[config.mk]
export PLATFORM = ihp-sg13g2
export DESIGN_NAME = aes_addkey
export DESIGN_NICKNAME = d
export VERILOG_FILES = /design/src/rtl/aes_pkg.sv /design/src/rtl/aes_addkey_lane.sv /design/src/rtl/aes_addkey.sv
export SDC_FILE = /design/constraint.sdc
export NUM_CORES = 1
export LEC_CHECK = 0
export ABC_AREA = 1
export BUFFER_PORTS_ARGS = -buffer_cell sg13g2_buf_4
export CAP_MARGIN = 0
export CORE_ASPECT_RATIO = 1.2
export CORE_MARGIN = 25
export CORE_UTILIZATION = 59
export DETAILED_ROUTE_END_ITERATION = 8
export GPL_TIMING_DRIVEN = 1
export PLACE_DENSITY = 0.87
export SLEW_MARGIN = 30
export SYNTH_ARGS = -nofsm -noshare
export SYNTH_HDL_FRONTEND = slang
export SYNTH_SLANG_ARGS = --single-unit
[constraint.sdc]
create_clock -name clk -period 1.9 [get_ports clk]
set_clock_uncertainty 0.2 [all_clocks]
set_input_delay 0.095 -clock clk [delete_from_list [all_inputs] [get_ports clk]]
set_output_delay 0.095 -clock clk [all_outputs]
set_load 0.01 [all_outputs]
[src/rtl/aes_pkg.sv]
// Shared AES stage definitions: block type, block width and handshake states.
package aes_pkg;

    localparam int AES_BLOCK_W = 128;

    typedef logic [AES_BLOCK_W-1:0] aes_block_t;

    // Handshake states common to every AES stage block.
    typedef enum logic [1:0] {
        IDLE = 2'd0,
        BUSY = 2'd1,
        DONE = 2'd2
    } aes_hs_state_e;

    // Lane counter width; a single-lane build still needs a 1-bit counter.
    function automatic int lane_cnt_w(input int nlanes);
        return (nlanes > 1) ? $clog2(nlanes) : 1;
    endfunction

endpackage

[src/rtl/aes_addkey_lane.sv]
// Combinational XOR of one LANE_W-bit lane of state and key, picked by lane index.
module aes_addkey_lane
    import aes_pkg::*;
#(
    parameter int LANE_W = 32,
    parameter int CNT_W  = 2
) (
    input  aes_block_t        in_blk,
    input  aes_block_t        key_blk,
    input  logic [CNT_W-1:0]  lane_idx,
    output logic [LANE_W-1:0] lane_xor
);

    localparam int NLANES = AES_BLOCK_W / LANE_W;

    // Lane mux and XOR; lane i occupies bits [i*LANE_W +: LANE_W].
    always_comb begin
        lane_xor = '0;
        for (int i = 0; i < NLANES; i++) begin
            if (lane_idx == CNT_W'(i)) begin
                lane_xor = in_blk[i*LANE_W +: LANE_W] ^ key_blk[i*LANE_W +: LANE_W];
            end
        end
    end

endmodule

[src/rtl/aes_addkey.sv]
// AES AddRoundKey stage: state XOR round key, one lane per cycle, level start/finish handshake.
//
// state | meaning
// ------+-----------------------------------------------------------------
// IDLE  | waiting for start; operands captured on the edge that sees start
// BUSY  | one lane XORed per cycle; start low here aborts back to IDLE
// DONE  | result complete; finish held while start stays high
module aes_addkey
    import aes_pkg::*;
#(
    parameter int LANE_W = 32
) (
    input  logic       clk,
    input  logic       rst,
    input  logic       start,
    input  aes_block_t in,
    input  aes_block_t key,
    output logic       finish,
    output aes_block_t addkey
);

    localparam int NLANES = AES_BLOCK_W / LANE_W;
    localparam int CNT_W  = lane_cnt_w(NLANES);
    localparam logic [CNT_W-1:0] LAST_LANE = CNT_W'(NLANES - 1);

    aes_hs_state_e    state_q, state_d;
    logic [CNT_W-1:0] cnt_q, cnt_d;
    aes_block_t       in_q, in_d;
    aes_block_t       key_q, key_d;
    aes_block_t       addkey_q, addkey_d;
    logic             finish_q, finish_d;
    logic [LANE_W-1:0] lane_xor;

    aes_addkey_lane #(
        .LANE_W (LANE_W),
        .CNT_W  (CNT_W)
    ) u_lane (
        .in_blk   (in_q),
        .key_blk  (key_q),
        .lane_idx (cnt_q),
        .lane_xor (lane_xor)
    );

    // Next-state, counter, operand and result logic.
    always_comb begin
        state_d  = state_q;
        cnt_d    = cnt_q;
        in_d     = in_q;
        key_d    = key_q;
        addkey_d = addkey_q;
        finish_d = 1'b0;
        case (state_q)
            IDLE: begin
                if (start) begin
                    in_d    = in;
                    key_d   = key;
                    cnt_d   = '0;
                    state_d = BUSY;
                end
            end
            BUSY: begin
                if (!start) begin
                    // Abort: partial result stays in addkey, finish never rises.
                    cnt_d   = '0;
                    state_d = IDLE;
                end else begin
                    for (int i = 0; i < NLANES; i++) begin
                        if (cnt_q == CNT_W'(i)) begin
                            addkey_d[i*LANE_W +: LANE_W] = lane_xor;
                        end
                    end
                    if (cnt_q == LAST_LANE) begin
                        cnt_d   = '0;
                        state_d = DONE;
                    end else begin
                        cnt_d = cnt_q + 1'b1;
                    end
                end
            end
            DONE: begin
                // Staying here while start is high is what prevents a retrigger.
                if (start) begin
                    finish_d = 1'b1;
                end else begin
                    state_d = IDLE;
                end
            end
            default: begin
                state_d = IDLE;
            end
        endcase
    end

    // State and datapath registers with asynchronous active-low reset.
    always_ff @(posedge clk or negedge rst) begin
        if (!rst) begin
            state_q  <= IDLE;
            cnt_q    <= '0;
            in_q     <= '0;
            key_q    <= '0;
            addkey_q <= '0;
            finish_q <= 1'b0;
        end else begin
            state_q  <= state_d;
            cnt_q    <= cnt_d;
            in_q     <= in_d;
            key_q    <= key_d;
            addkey_q <= addkey_d;
            finish_q <= finish_d;
        end
    end

    assign finish = finish_q;
    assign addkey = addkey_q;

endmodule

* Yosys cells after proc, flatten, opt, wreduce, memory -nomap -nowiden
Cells that the tools add are included.
** Cells by class
- Reductions and logical operators :: 10
- Bitwise gates (word level) :: 4
- Add/sub/neg operators :: 1
- Muxes and demuxes :: 14
- Equality and inequality tests :: 8
** Operators by type and width (number)
- $xor 32x32->32 :: 4
- $mux 32 :: 3
- $reduce_and 3->1 :: 5
- $mux 2 :: 7
- $eq 2x2->1 const B :: 3
- $pmux 2 s3 :: 1
- $eq 2x1->1 const B :: 2
- $logic_not 2->1 :: 2
- $ne 2x2->1 const B :: 2
- $pmux 2 s2 :: 1
- $reduce_and 2->1 :: 2
- $ne 3x3->1 const B :: 1
- $add 2x1->2 const B :: 1
- $mux 1 :: 2
- $reduce_bool 2->1 :: 1
** Word-level totals
- Input bits :: 259
- Word-level logic and storage cells :: 46
- Output and inout bits :: 129
- Register bits after elaboration :: 389

* Depth between registers and ports, before layout
Gate-level depths: netlist of the first run.
- Depth after elaboration :: 4
- Depth in mapped cells :: 11
- Gate-level depth less buffers :: 8

* By module
A second synthesis of the first run with hierarchy kept.
** Second synthesis, totals
- Cell total of the unflattened synthesis :: 2278
- Area total of the unflattened synthesis :: 34602.4 µm²
** By module, submodules not included
- aes_addkey :: area an instance 29415.1 µm², instances 1, seq. area each 19056.6 µm², cells an instance 1624
- aes_addkey_lane :: area an instance 5187.4 µm², instances 1, seq. area each 0.0 µm², cells an instance 654

* Least setup slack after synthesis of the first run
Ideal clock, no wire load.
- Path type :: register to register
- From :: register cnt_q[0]
- To :: register addkey_q[10] (netlist: addkey[10])
- Setup time :: 0.120 ns
- Path buffers :: 3
- Arrival :: 0.851 ns
- Data required time :: 1.580 ns
- Stages on the path, launching flop included :: 12
- Path slack :: 0.729 ns
- Clock period less this slack :: 1.171 ns
- Cell sequence :: dfrbpq_1 > buf_8 > inv_4 > nand2_1 > buf_8 > nand2_2 > buf_8 > nor2_2 > nor2_1 > nand2_2 > nand3_1 > nand2_1
** Between the ends
- Word-level cells in the longest chain between the ends :: 4
- Elaborated cells between the ends (all ways) :: 8
- Classes of those cells :: eq/ne (3); mux (3); reduce/logical (2)
** Ends and longest elaborated chain
- start, declared :: RTL line aes_addkey.sv:27 : logic [CNT_W-1:0] cnt_q, cnt_d;
- start signal, assigned :: RTL line aes_addkey.sv:105 : cnt_q <= cnt_d;
- $eq 2x1->1 :: RTL line aes_addkey_lane.sv:20 : if (lane_idx == CNT_W'(i)) begin
- $mux 32 (3 in series) :: RTL line aes_addkey_lane.sv:20
- end signal, assigned :: RTL line aes_addkey.sv:108 : addkey_q <= addkey_d;
- end, declared :: RTL line aes_addkey.sv:30 : aes_block_t addkey_q, addkey_d;
Several ways; a longest one is shown, not always the timed one.
A chain may end at the register's enable or synchronous reset.

* Final worst setup path of the first run
- From :: register cnt_q[1]
- To :: register addkey_q[54] (netlist: addkey[54])
** Between the ends
- Word-level cells in the longest chain between the ends :: 4
- Elaborated cells between the ends (all ways) :: 7
- Classes of those cells :: eq/ne (3); mux (3); reduce/logical (1)
** Ends and longest elaborated chain (RTL line)
- $eq 2x1->1 :: aes_addkey_lane.sv:20, aes_addkey.sv:68
- $mux 32 (3 in series) :: aes_addkey_lane.sv:20
Several ways; a longest one is shown, not always the timed one.

==> qor.csv, run 1 <==
metric,value,unit
Die Area,79360,um2
Synth cell types,24,
Metal3 wire len,38430,um
Iteration-0 DRC Markers,1553,
crit path kind,reg2reg,
post-route setup TNS,0,ps
Worst EP arrival,1780,ps
core region area,52570,um2
mean post-synth cell area,19.43,um2
"Net Count, Synth",1887,
antenna violations before repair,0,
Clock transition at path regs,30,ps
max-fanout violation count,0,
Register Area,19060,um2
largest net degree at the start of global routing,9,
Well Taps,0,
Metal2 WL,52030,um
worst reg2reg startpoint,cnt_q[1]$_DFFE_PN0P_,
first-pass GRT wire length,142600,um
Initial Util,60.17,%
VDD IR max,7.747,mV
# fillers,1397,
CP endpoint kind,flip-flop,
status,"finished, final reports clean",
R2R depth,7,
fin util,85.45,%
number of synthesized register bits,389,
vias in the first global route,15971,
post-route setup slack,132.8,ps
WL per Instance,40.67,um
sequential share of power,52.9,%
hold depth,2,
crit-path max FO,8,
Slew Limit Fails,0,
largest area contributor in the netlist,dfrbpq_1,
worst hold path type,reg2reg,
Leak,1013,nW
critical path data required time,1910,ps
Setup-failing EPs final,0,
Clock Power Share,24.1,%
Total Nets Final,2711,
total CTS buffers,58,
Place WS,170.2,ps
main flop type after synthesis,dfrbpq_1,
Power Internal,22.52,mW
sink of the worst hold path,addkey[103]$_DFFE_PN0P_,
Reg2Reg Setup Slack,130,ps
min Tclk post-route,1767,ps
Routed WL,99960,um
Metal4 WL post-DR,9393,um
Clock Latency Late Sink,350,ps
design area,44920,um2
yosys warns,1,
crit path buf inv count,2,
worst stage delay on the critical path,320,ps
Peak Freq,565.9,MHz
Switch Pwr,7.455,mW
Combinational Power Share,23.0,%
slowest CP cell,dfrbpq_1,
Top Ports,388,
row cnt,66,
most frequent cell after synthesis,dfrbpq_1,
multi-input logic area,11320,um2
Longest Clk Path Bufs,3,
max_slew headroom,87.19,%
All-Layer GR Usage,16.20,%
total number of vias,16477,
MaxCap Viol Count,0,
Yosys top cell area share,60.24,%
Pwr Density,667.2,nW/um2
cell count after synthesis,1628,
Clock Sinks,389,
Final Hold Viols,0,
startpoint types,flip-flop,
RSZ-0062 raised after global routing,no,
Area Overhead vs Synth,42.00,%
sequential fraction of the synthesis area,60.24,%
GPL Wtd Cong,0.5753,
CTS tree,done,
die outline height,303.6,um
H-tree Lvls,3,
DP HPWL,63580,um
DRC Markers,0,
top post-synthesis cells by area,"dfrbpq_1 (60%), mux2_1 (12%), nand2_1 (7.3%)",
IO Port Bufs,387,
Crit Reg-Reg Endpoint,addkey[54]$_DFFE_PN0P_,
worst hold start,addkey[103]$_DFFE_PN0P_,
family with the most delay on the worst path,simple AND/OR/NAND/NOR gates,
Commonest cells post-synth,"dfrbpq_1 (389), nand2_1 (319), mux2_1 (204), nor2_1 (160), nand3_1 (117)",
Tightest Pin Transition,321.3,ps
number of diodes,0,
"Cell Area, Synth",31630,um2
TritonRoute pass-1 iters,5,
Net Sw Frac,24.87,%
DRT antenna net count,0,
grt ovf,0,
CTS Root Cell,buf_8,
Area after DPL,37930,um2
CP cell instances,"nand2_2, buf_2, buf_1, a21oi_1, o21ai_1, nand3_1, nand2_1",
final worst-path cycle share,93.01,%
DIE WIDTH,261.4,um
fraction of layout cells with a size suffix above 1,21.93,%
vias per cell,6.703,
-- worst reg2reg max path, stage by stage, from the launching register on --
cell	delay [ps]
dfrbpq_1	320
nand2_2	200
buf_2	190
buf_1	190
a21oi_1	160
o21ai_1	180
nand3_1	110
nand2_1	80
-- metrics by stage --
step,std cells,total power [mW],hold WS (ps)
2_1_floorplan,1628,18.55,-7.992
4_1_cts,2458,29.31,85.97
5_1_grt,2458,30.87,88.20
3_5_place_dp,2134,21.89,78.31
3_3_place_gp,2133,21.61,76.61
6_report,2458,29.97,95.44
-- layout make-up --
| type | instances | area share (%) |
|---|---|---|
| repair buffers | 841 | 25.21 |
| clock buffers | 66 | 6.180 |
| flip-flops and latches | 389 | 42.42 |
| inverters | 73 | 0.9815 |
| multi-input cells | 1089 | 25.21 |
-- layer usage --
| layer | track usage, % | part of all wire (%) | vias up |
|---|---|---|---|
| Metal4 | 2.723 | 9.4 | 11 |
| Metal1 | - | - | 7334 |
| Metal2 | 43.01 | 52 | 8152 |
| Metal3 | 21.62 | 38 | 980 |
| Metal5 | 0 | 0.10 | - |
-- registers in the layout (all words and copies together) (netlist names) --
signal	flops
addkey	128
in_q	128
key_q	128
cnt_q	2
state_q	2
finish	1
-- cells by family (layout without fill, tap and decap cells) --
group                     after synthesis  after routing  share of synthesized area (%)
DFF                                   389            389                          60.24
xor gates and xnor gates               61             61                          2.799
muxes                                 204            204                          11.70
AOI/OAI and AO/OA                     141            141                          4.055
buffers and inverters                 150            980                          3.958
and+or+nand+nor                       683            683                          17.24
-- placed cells by master (no fill, tap or decap), types with 56 or more instances in the layout --
cell	netlist	layout
buf_16	0	56
a21oi_1	104	104
nand3_1	117	117
nand2_1	319	319
dfrbpq_1	389	389
inv_1	65	65
buf_4	12	388
mux2_1	204	204
buf_1	22	185
dlygate4sd3_1	0	258
nor2_1	160	160
-- power groups by stage --
stage	Clock (mW)	Sequential (mW)	Combinational, mW
finish	7.23	15.9	6.88
global route	7.46	16.0	7.38
CTS	7.02	15.7	6.60
detailed placement	0	15.7	6.15
global placement	0	15.6	5.97
floorplan	0	15.5	3.02
-- worst max-delay path by stage --
stage / startpoint / to / slack [ps] / cells after the start
after floorplan: cnt_q[0]$_DFFE_PN0P_ / addkey[10]$_DFFE_PN0P_ / 730 / 11
after global placement: cnt_q[1]$_DFFE_PN0P_ / addkey[30]$_DFFE_PN0P_ / 320 / 6
after detailed placement: cnt_q[1]$_DFFE_PN0P_ / addkey[122]$_DFFE_PN0P_ / 170 / 8
after CTS: cnt_q[1]$_DFFE_PN0P_ / state_q[1]$_DFFE_PN0P_ / 150 / 8
after global routing: cnt_q[0]$_DFFE_PN0P_ / addkey[34]$_DFFE_PN0P_ / 30 / 8
final: cnt_q[1]$_DFFE_PN0P_ / addkey[54]$_DFFE_PN0P_ / 130 / 7
-- timing repair --
item / in CTS / in global routing
hold buffers: 258 / 0
setup buffers: 0 / 0
hold endpoints to repair: 276 / 0
setup endpoints to repair: 0 / 1
gates resized for setup: 0 / 1
No activity file was read; power rests on OpenSTA's default activity.
==> run 2, diff against run 1 <==
--- a/config.mk
+++ b/config.mk
@@ -10,11 +10,13 @@
 export CAP_MARGIN = 0
 export CORE_ASPECT_RATIO = 1.2
 export CORE_MARGIN = 25
-export CORE_UTILIZATION = 59
+export CORE_UTILIZATION = 60
+export CTS_CLUSTER_SIZE = 4
 export DETAILED_ROUTE_END_ITERATION = 8
 export GPL_TIMING_DRIVEN = 1
 export PLACE_DENSITY = 0.87
 export SLEW_MARGIN = 30
 export SYNTH_ARGS = -nofsm -noshare
 export SYNTH_HDL_FRONTEND = slang
+export SYNTH_HIERARCHICAL = 1
 export SYNTH_SLANG_ARGS = --single-unit
==> run 2 against run 1 <==
  * Critical path depth shrank 1
  * Sequential share of layout area shrank 4.7 points
  * The run now ends with fanout limit unresolved
  * Global-route usage grew 1.4 points
  * Design area grew 12%
  * Non-clock buffer count grew 52
  * Largest power group unchanged
  * Highest routed layer unchanged
  * Routed wire length grew 15%
  * Maximum frequency shrank 3.0%
  * Largest cell class unchanged
  * Sequential power is essentially flat
==> qor.csv, run 2 <==
metric,value,unit
MaxCap Viol Count,0,
total CTS buffers,115,
fraction of layout cells with a size suffix above 1,22.08,%
grt ovf,0,
vias per cell,6.548,
cell count after synthesis,2278,
Switch Pwr,9.116,mW
first-pass GRT wire length,165200,um
die outline height,313.1,um
Setup-failing EPs final,0,
Tightest Pin Transition,478.2,ps
Clock Sinks,389,
Peak Freq,548.6,MHz
"Net Count, Synth",2537,
Worst EP arrival,1840,ps
Iteration-0 DRC Markers,2494,
WL per Instance,35.94,um
Clock transition at path regs,20,ps
antenna violations before repair,0,
DP HPWL,64260,um
RSZ-0062 raised after global routing,no,
Routed WL,114900,um
crit path kind,reg2reg,
sequential fraction of the synthesis area,55.07,%
most frequent cells in the layout,"nand2_1 (557), buf_4 (392), dfrbpq_1 (389), inv_1 (387), o21ai_1 (321)",
TritonRoute pass-1 iters,6,
GPL Wtd Cong,0.5697,
Longest Clk Path Bufs,3,
final cell count without fillers,3197,
CP endpoint kind,flip-flop,
critical path data required time,1920,ps
main flop type after synthesis,dfrbpq_1,
Initial Util,60.75,%
Area Overhead vs Synth,45.92,%
All-Layer GR Usage,17.61,%
Slew Limit Fails,0,
DRT antenna net count,0,
largest area contributor in the netlist,dfrbpq_1,
Clock Latency Late Sink,410,ps
Placed Instances,2806,
sequential share of power,43.5,%
Power Internal,27.28,mW
most frequent cell after synthesis,nand2_1,
CTS Root Cell,buf_8,
CTS tree,done,
DIE WIDTH,269.2,um
hold_ws,46.25,ps
VDD IR max,34.54,mV
min Tclk post-route,1823,ps
post-route setup TNS,0,ps
Pwr Density,720.8,nW/um2
Well Taps,0,
CTS resizes,0,
final worst-path cycle share,95.93,%
vias in the first global route,19680,
mean post-synth cell area,15.19,um2
largest net degree at the start of global routing,17,
max-fanout violation count,1,
worst hold path type,in2reg,
fin util,88.64,%
violated checks,fanout limit,
multi-input logic area,11670,um2
total number of vias,20935,
Combinational Power Share,19.2,%
"commonest non-fill, non-tap cell in the layout",nand2_1,
Leak,1046,nW
Total Nets Final,3442,
Final Hold Viols,0,
number of diodes,0,
yosys warns,4,
Net Sw Frac,25.05,%
startpoint types,flip-flop,
"Cell Area, Synth",34600,um2
DRC Markers,0,
status,"finished, violations left",
Synth cell types,23,
H-tree Lvls,4,
top post-synthesis cells by area,"dfrbpq_1 (55%), nand2_1 (12%), o21ai_1 (8.4%)",
Top Ports,388,
IO Port Bufs,387,
overall power,36.39,mW
max_slew headroom,80.93,%
# fillers,1408,
Die Area,84290,um2
Register Area,19060,um2
Yosys top cell area share,55.07,%
number of synthesized register bits,389,
Commonest cells post-synth,"nand2_1 (557), dfrbpq_1 (389), inv_1 (386), o21ai_1 (321), nor2_1 (194)",
Clock Power Share,37.2,%
core region area,56960,um2
crit-path max FO,8,
row cnt,69,
==> run 2: worst paths after layout <==
kind                                        start                 endpoint  slack [ps]  depth (start not counted)
min                                       key[39]    key_q[39]$_DFFE_PN0P_          50                          4
max in group asynchronous                     rst    in_q[105]$_DFFE_PN0P_         550                          5
min in group asynchronous                     rst    key_q[20]$_DFFE_PN0P_         250                          3
max reg2reg                  cnt_q[1]$_DFFE_PN0P_  addkey[114]$_DFFE_PN0P_          80                          6
min reg2reg                addkey[26]$_DFFE_PN0P_   addkey[26]$_DFFE_PN0P_          90                          2
max                          cnt_q[1]$_DFFE_PN0P_  addkey[114]$_DFFE_PN0P_          80                          6
==> run 2: timing repair <==
item / in CTS / in global routing
hold buffers: 259 / 0
setup buffers: 0 / 1
hold endpoints to repair: 319 / 0
endpoints found under the setup margin: 0 / 1
==> run 2: stage by stage <==
step | setup WS (ps) | cell area (um2)
3_5_place_dp | 224.0 | 40400
4_1_cts | 171.2 | 50470
3_3_place_gp | 290.0 | 40400
5_1_grt | 17.07 | 50490
6_report | 77.33 | 50490
2_1_floorplan | 723.4 | 34600
==> run 2: cells by family (layout without fill, tap and decap cells) <==
group                  after synthesis  in the layout  share of synthesized area, %
AND/OR/NAND/NOR                   1074           1074                         25.23
buffers and inverters              492           1411                         11.20
flip-flops                         389            389                         55.07
AO/OA/AOI/OAI                      322            322                         8.453
XOR/XNOR                             1              1                       0.04195
==> run 2: critical path, stage by stage (launching register included) <==
cell	delay (ps)
dfrbpq_1	270
buf_1	200
nand2_1	110
nand2b_2	210
buf_2	180
buf_1	180
o21ai_1	280
==> run 2: per-layer routing <==
layer | up-vias | wire length, um | global-route usage [%] | part of all wire [%]
Metal5 | - | 109 | 0 | 0.095
Metal4 | 29 | 17500 | 5.267 | 15
Metal3 | 1708 | 41350 | 21.65 | 36
Metal2 | 10083 | 55930 | 46.83 | 49
Metal1 | 9115 | - | - | -
==> run 2: layout make-up <==
type	count	share of cell area (%)
Sequential cell	389	37.74
Timing Repair Buffer	893	23.39
Multi-Input combinational cell	1397	23.11
Clock buffer	129	11.55
Inverter	387	4.183
Clock inverter	2	0.02515
==> run 2: power groups by stage <==
stage          combinational, mW  sequential (mW)  clock [mW]
2_1_floorplan               3.09             15.5           0
3_3_place_gp                5.70             15.5           0
3_5_place_dp                5.96             15.6           0
4_1_cts                     6.63             15.7        13.2
5_1_grt                     7.53             16.0        13.9
6_report                    6.99             15.8        13.6
==> run 3, diff against run 2 <==
--- a/config.mk
+++ b/config.mk
@@ -13,7 +13,9 @@
 export CORE_UTILIZATION = 60
 export CTS_CLUSTER_SIZE = 4
 export DETAILED_ROUTE_END_ITERATION = 8
+export GPL_ROUTABILITY_DRIVEN = 0
 export GPL_TIMING_DRIVEN = 1
+export MAX_ROUTING_LAYER = Metal4
 export PLACE_DENSITY = 0.87
 export SLEW_MARGIN = 30
 export SYNTH_ARGS = -nofsm -noshare
==> constraint.sdc (replaced) <==
create_clock -name clk -period 1.9 [get_ports clk]
set_clock_uncertainty 0.2 [all_clocks]
set_input_delay 0 -clock clk [delete_from_list [all_inputs] [get_ports clk]]
set_output_delay 0 -clock clk [all_outputs]
set_load 0.01 [all_outputs]
==> run 3 against run 2 <==
  * Sequential power increased by 4%
  * Non-clock buffer count is 289 higher
  * The flow finishes with violations (fanout limit, setup timing)
  * Register-to-register slack worse by 470 ps
  * Critical path type unchanged
  * Largest power group unchanged
  * Count of clock-buffer cells in the layout unchanged
==> qor.csv, run 3 (same netlist as run 2, synthesis figures left out) <==
metric,value,unit
status,"finished, violations left",
violated checks,"fanout limit, setup timing",
crit-path max FO,8,
Clock Latency Late Sink,430,ps
grt ovf,0,
Peak Freq,435.8,MHz
MaxCap Viol Count,0,
Routed WL,197500,um
final worst-path cycle share,120.8,%
Tightest Pin Transition,583.8,ps
Metal4 global-route usage,11.05,%
# fillers,612,
hold_ws,73.09,ps
post-route setup slack,-394.8,ps
Die Area,84290,um2
R2R depth,7,
Place WS,225.6,ps
Area Overhead vs Synth,59.46,%
Worst EP arrival,2230,ps
Final Hold Viols,0,
post-route setup TNS,-9323,ps
Placed Instances,2816,
first-pass GRT wire length,219900,um
DRC Markers,0,
CP endpoint kind,flip-flop,
routing usage on Metal2,60.11,%
CTS Root Cell,buf_8,
H-tree Lvls,4,
total number of vias,28298,
core region area,56960,um2
Total Nets Final,3731,
fin util,96.87,%
WL per Instance,56.52,um
Switch Pwr,12.43,mW
Iteration-0 DRC Markers,5692,
sequential share of power,41.0,%
DIE WIDTH,269.2,um
startpoint types,flip-flop,
Longest Clk Path Bufs,3,
Well Taps,0,
row cnt,69,
multi-input logic area,11670,um2
grt peak-use layer,Metal2,
"commonest non-fill, non-tap cell in the layout",nand2_1,
Leak,950.7,nW
total CTS buffers,115,
Initial Util,60.75,%
Reg2Reg Setup Slack,-390,ps
min Tclk post-route,2295,ps
Combinational Power Share,23.5,%
Metal3 GRT Util,28.96,%
DP HPWL,64610,um
TritonRoute pass-1 iters,6,
DRT antenna net count,0,
Clock Power Share,35.5,%
Area after DPL,40530,um2
antenna violations before repair,6,
final cell count without fillers,3494,
design area,55180,um2
Setup-failing EPs final,93,
largest net degree at the start of global routing,17,
vias per cell,8.099,
Clock Sinks,389,
worst hold path type,in2reg,
Pwr Density,727.8,nW/um2
Clock transition at path regs,30,ps
crit path kind,reg2reg,
most frequent cells in the layout,"nand2_1 (556), dlygate4sd3_1 (528), buf_4 (393), dfrbpq_1 (389), inv_1 (387)",
hold depth,4,
fraction of layout cells with a size suffix above 1,20.65,%
Register Area,19060,um2
die outline height,313.1,um
Slew Limit Fails,0,
Power Internal,27.73,mW
max_slew headroom,76.72,%
IO Port Bufs,387,
critical path data required time,1840,ps
vias in the first global route,23674,
Net Sw Frac,30.95,%
CTS tree,done,
max-fanout violation count,1,
VDD IR max,18.55,mV
Top Ports,388,
overall power,40.16,mW
All-Layer GR Usage,33.01,%
[run 3: final cells by class]
type                       count  share of cell area, %
sequential                   389                  34.54
timing repair buffer        1182                  29.81
multi-input combinational   1397                  21.16
clock buffer                 129                  10.57
inverter                     387                  3.828
antenna                        8                0.07892
clock inverter                 2                0.02302
[run 3: power by group through the flow]
stage	clock [mW]	combinational [mW]	sequential, mW
after global routing	14.3	9.45	16.4
final	14.3	9.43	16.5
after CTS	13.2	7.07	15.7
after floorplan	0	3.09	15.5
after detailed placement	0	6.02	15.6
after global placement	0	5.76	15.5
[run 3: worst paths after layout]
check	startpoint	end
min in group asynchronous	rst	in_q[96]$_DFFE_PN0P_
setup / recovery	state_q[0]$_DFFE_PN0P_	in_q[96]$_DFFE_PN0P_
max in group asynchronous	rst	key_q[55]$_DFFE_PN0P_
hold / removal	key[33]	key_q[33]$_DFFE_PN0P_
hold reg to reg	addkey[87]$_DFFE_PN0P_	addkey[87]$_DFFE_PN0P_
setup reg to reg	state_q[0]$_DFFE_PN0P_	in_q[96]$_DFFE_PN0P_
[run 3: layer usage]
layer | vias to the layer above | routed length, um
Metal2 | 13149 | 71130
Metal3 | 5474 | 71370
Metal5 | - | 0
Metal1 | 9675 | -
Metal4 | 0 | 54980
[run 3: timing repair]
| item | in CTS | in global routing |
|---|---|---|
| hold buffers | 526 | 2 |
| gates resized for setup | 0 | 9 |
| hold endpoints to repair | 423 | 2 |
| setup buffers | 0 | 11 |
| setup endpoints to repair | 0 | 27 |
[run 3: worst max-delay path: stages, from the launching register on]
cell and delay (ps):
dfrbpq_1 220, inv_1 130, nand3_1 250, buf_8 170, buf_1 180, buf_2 200, buf_2 170, o21ai_1 490
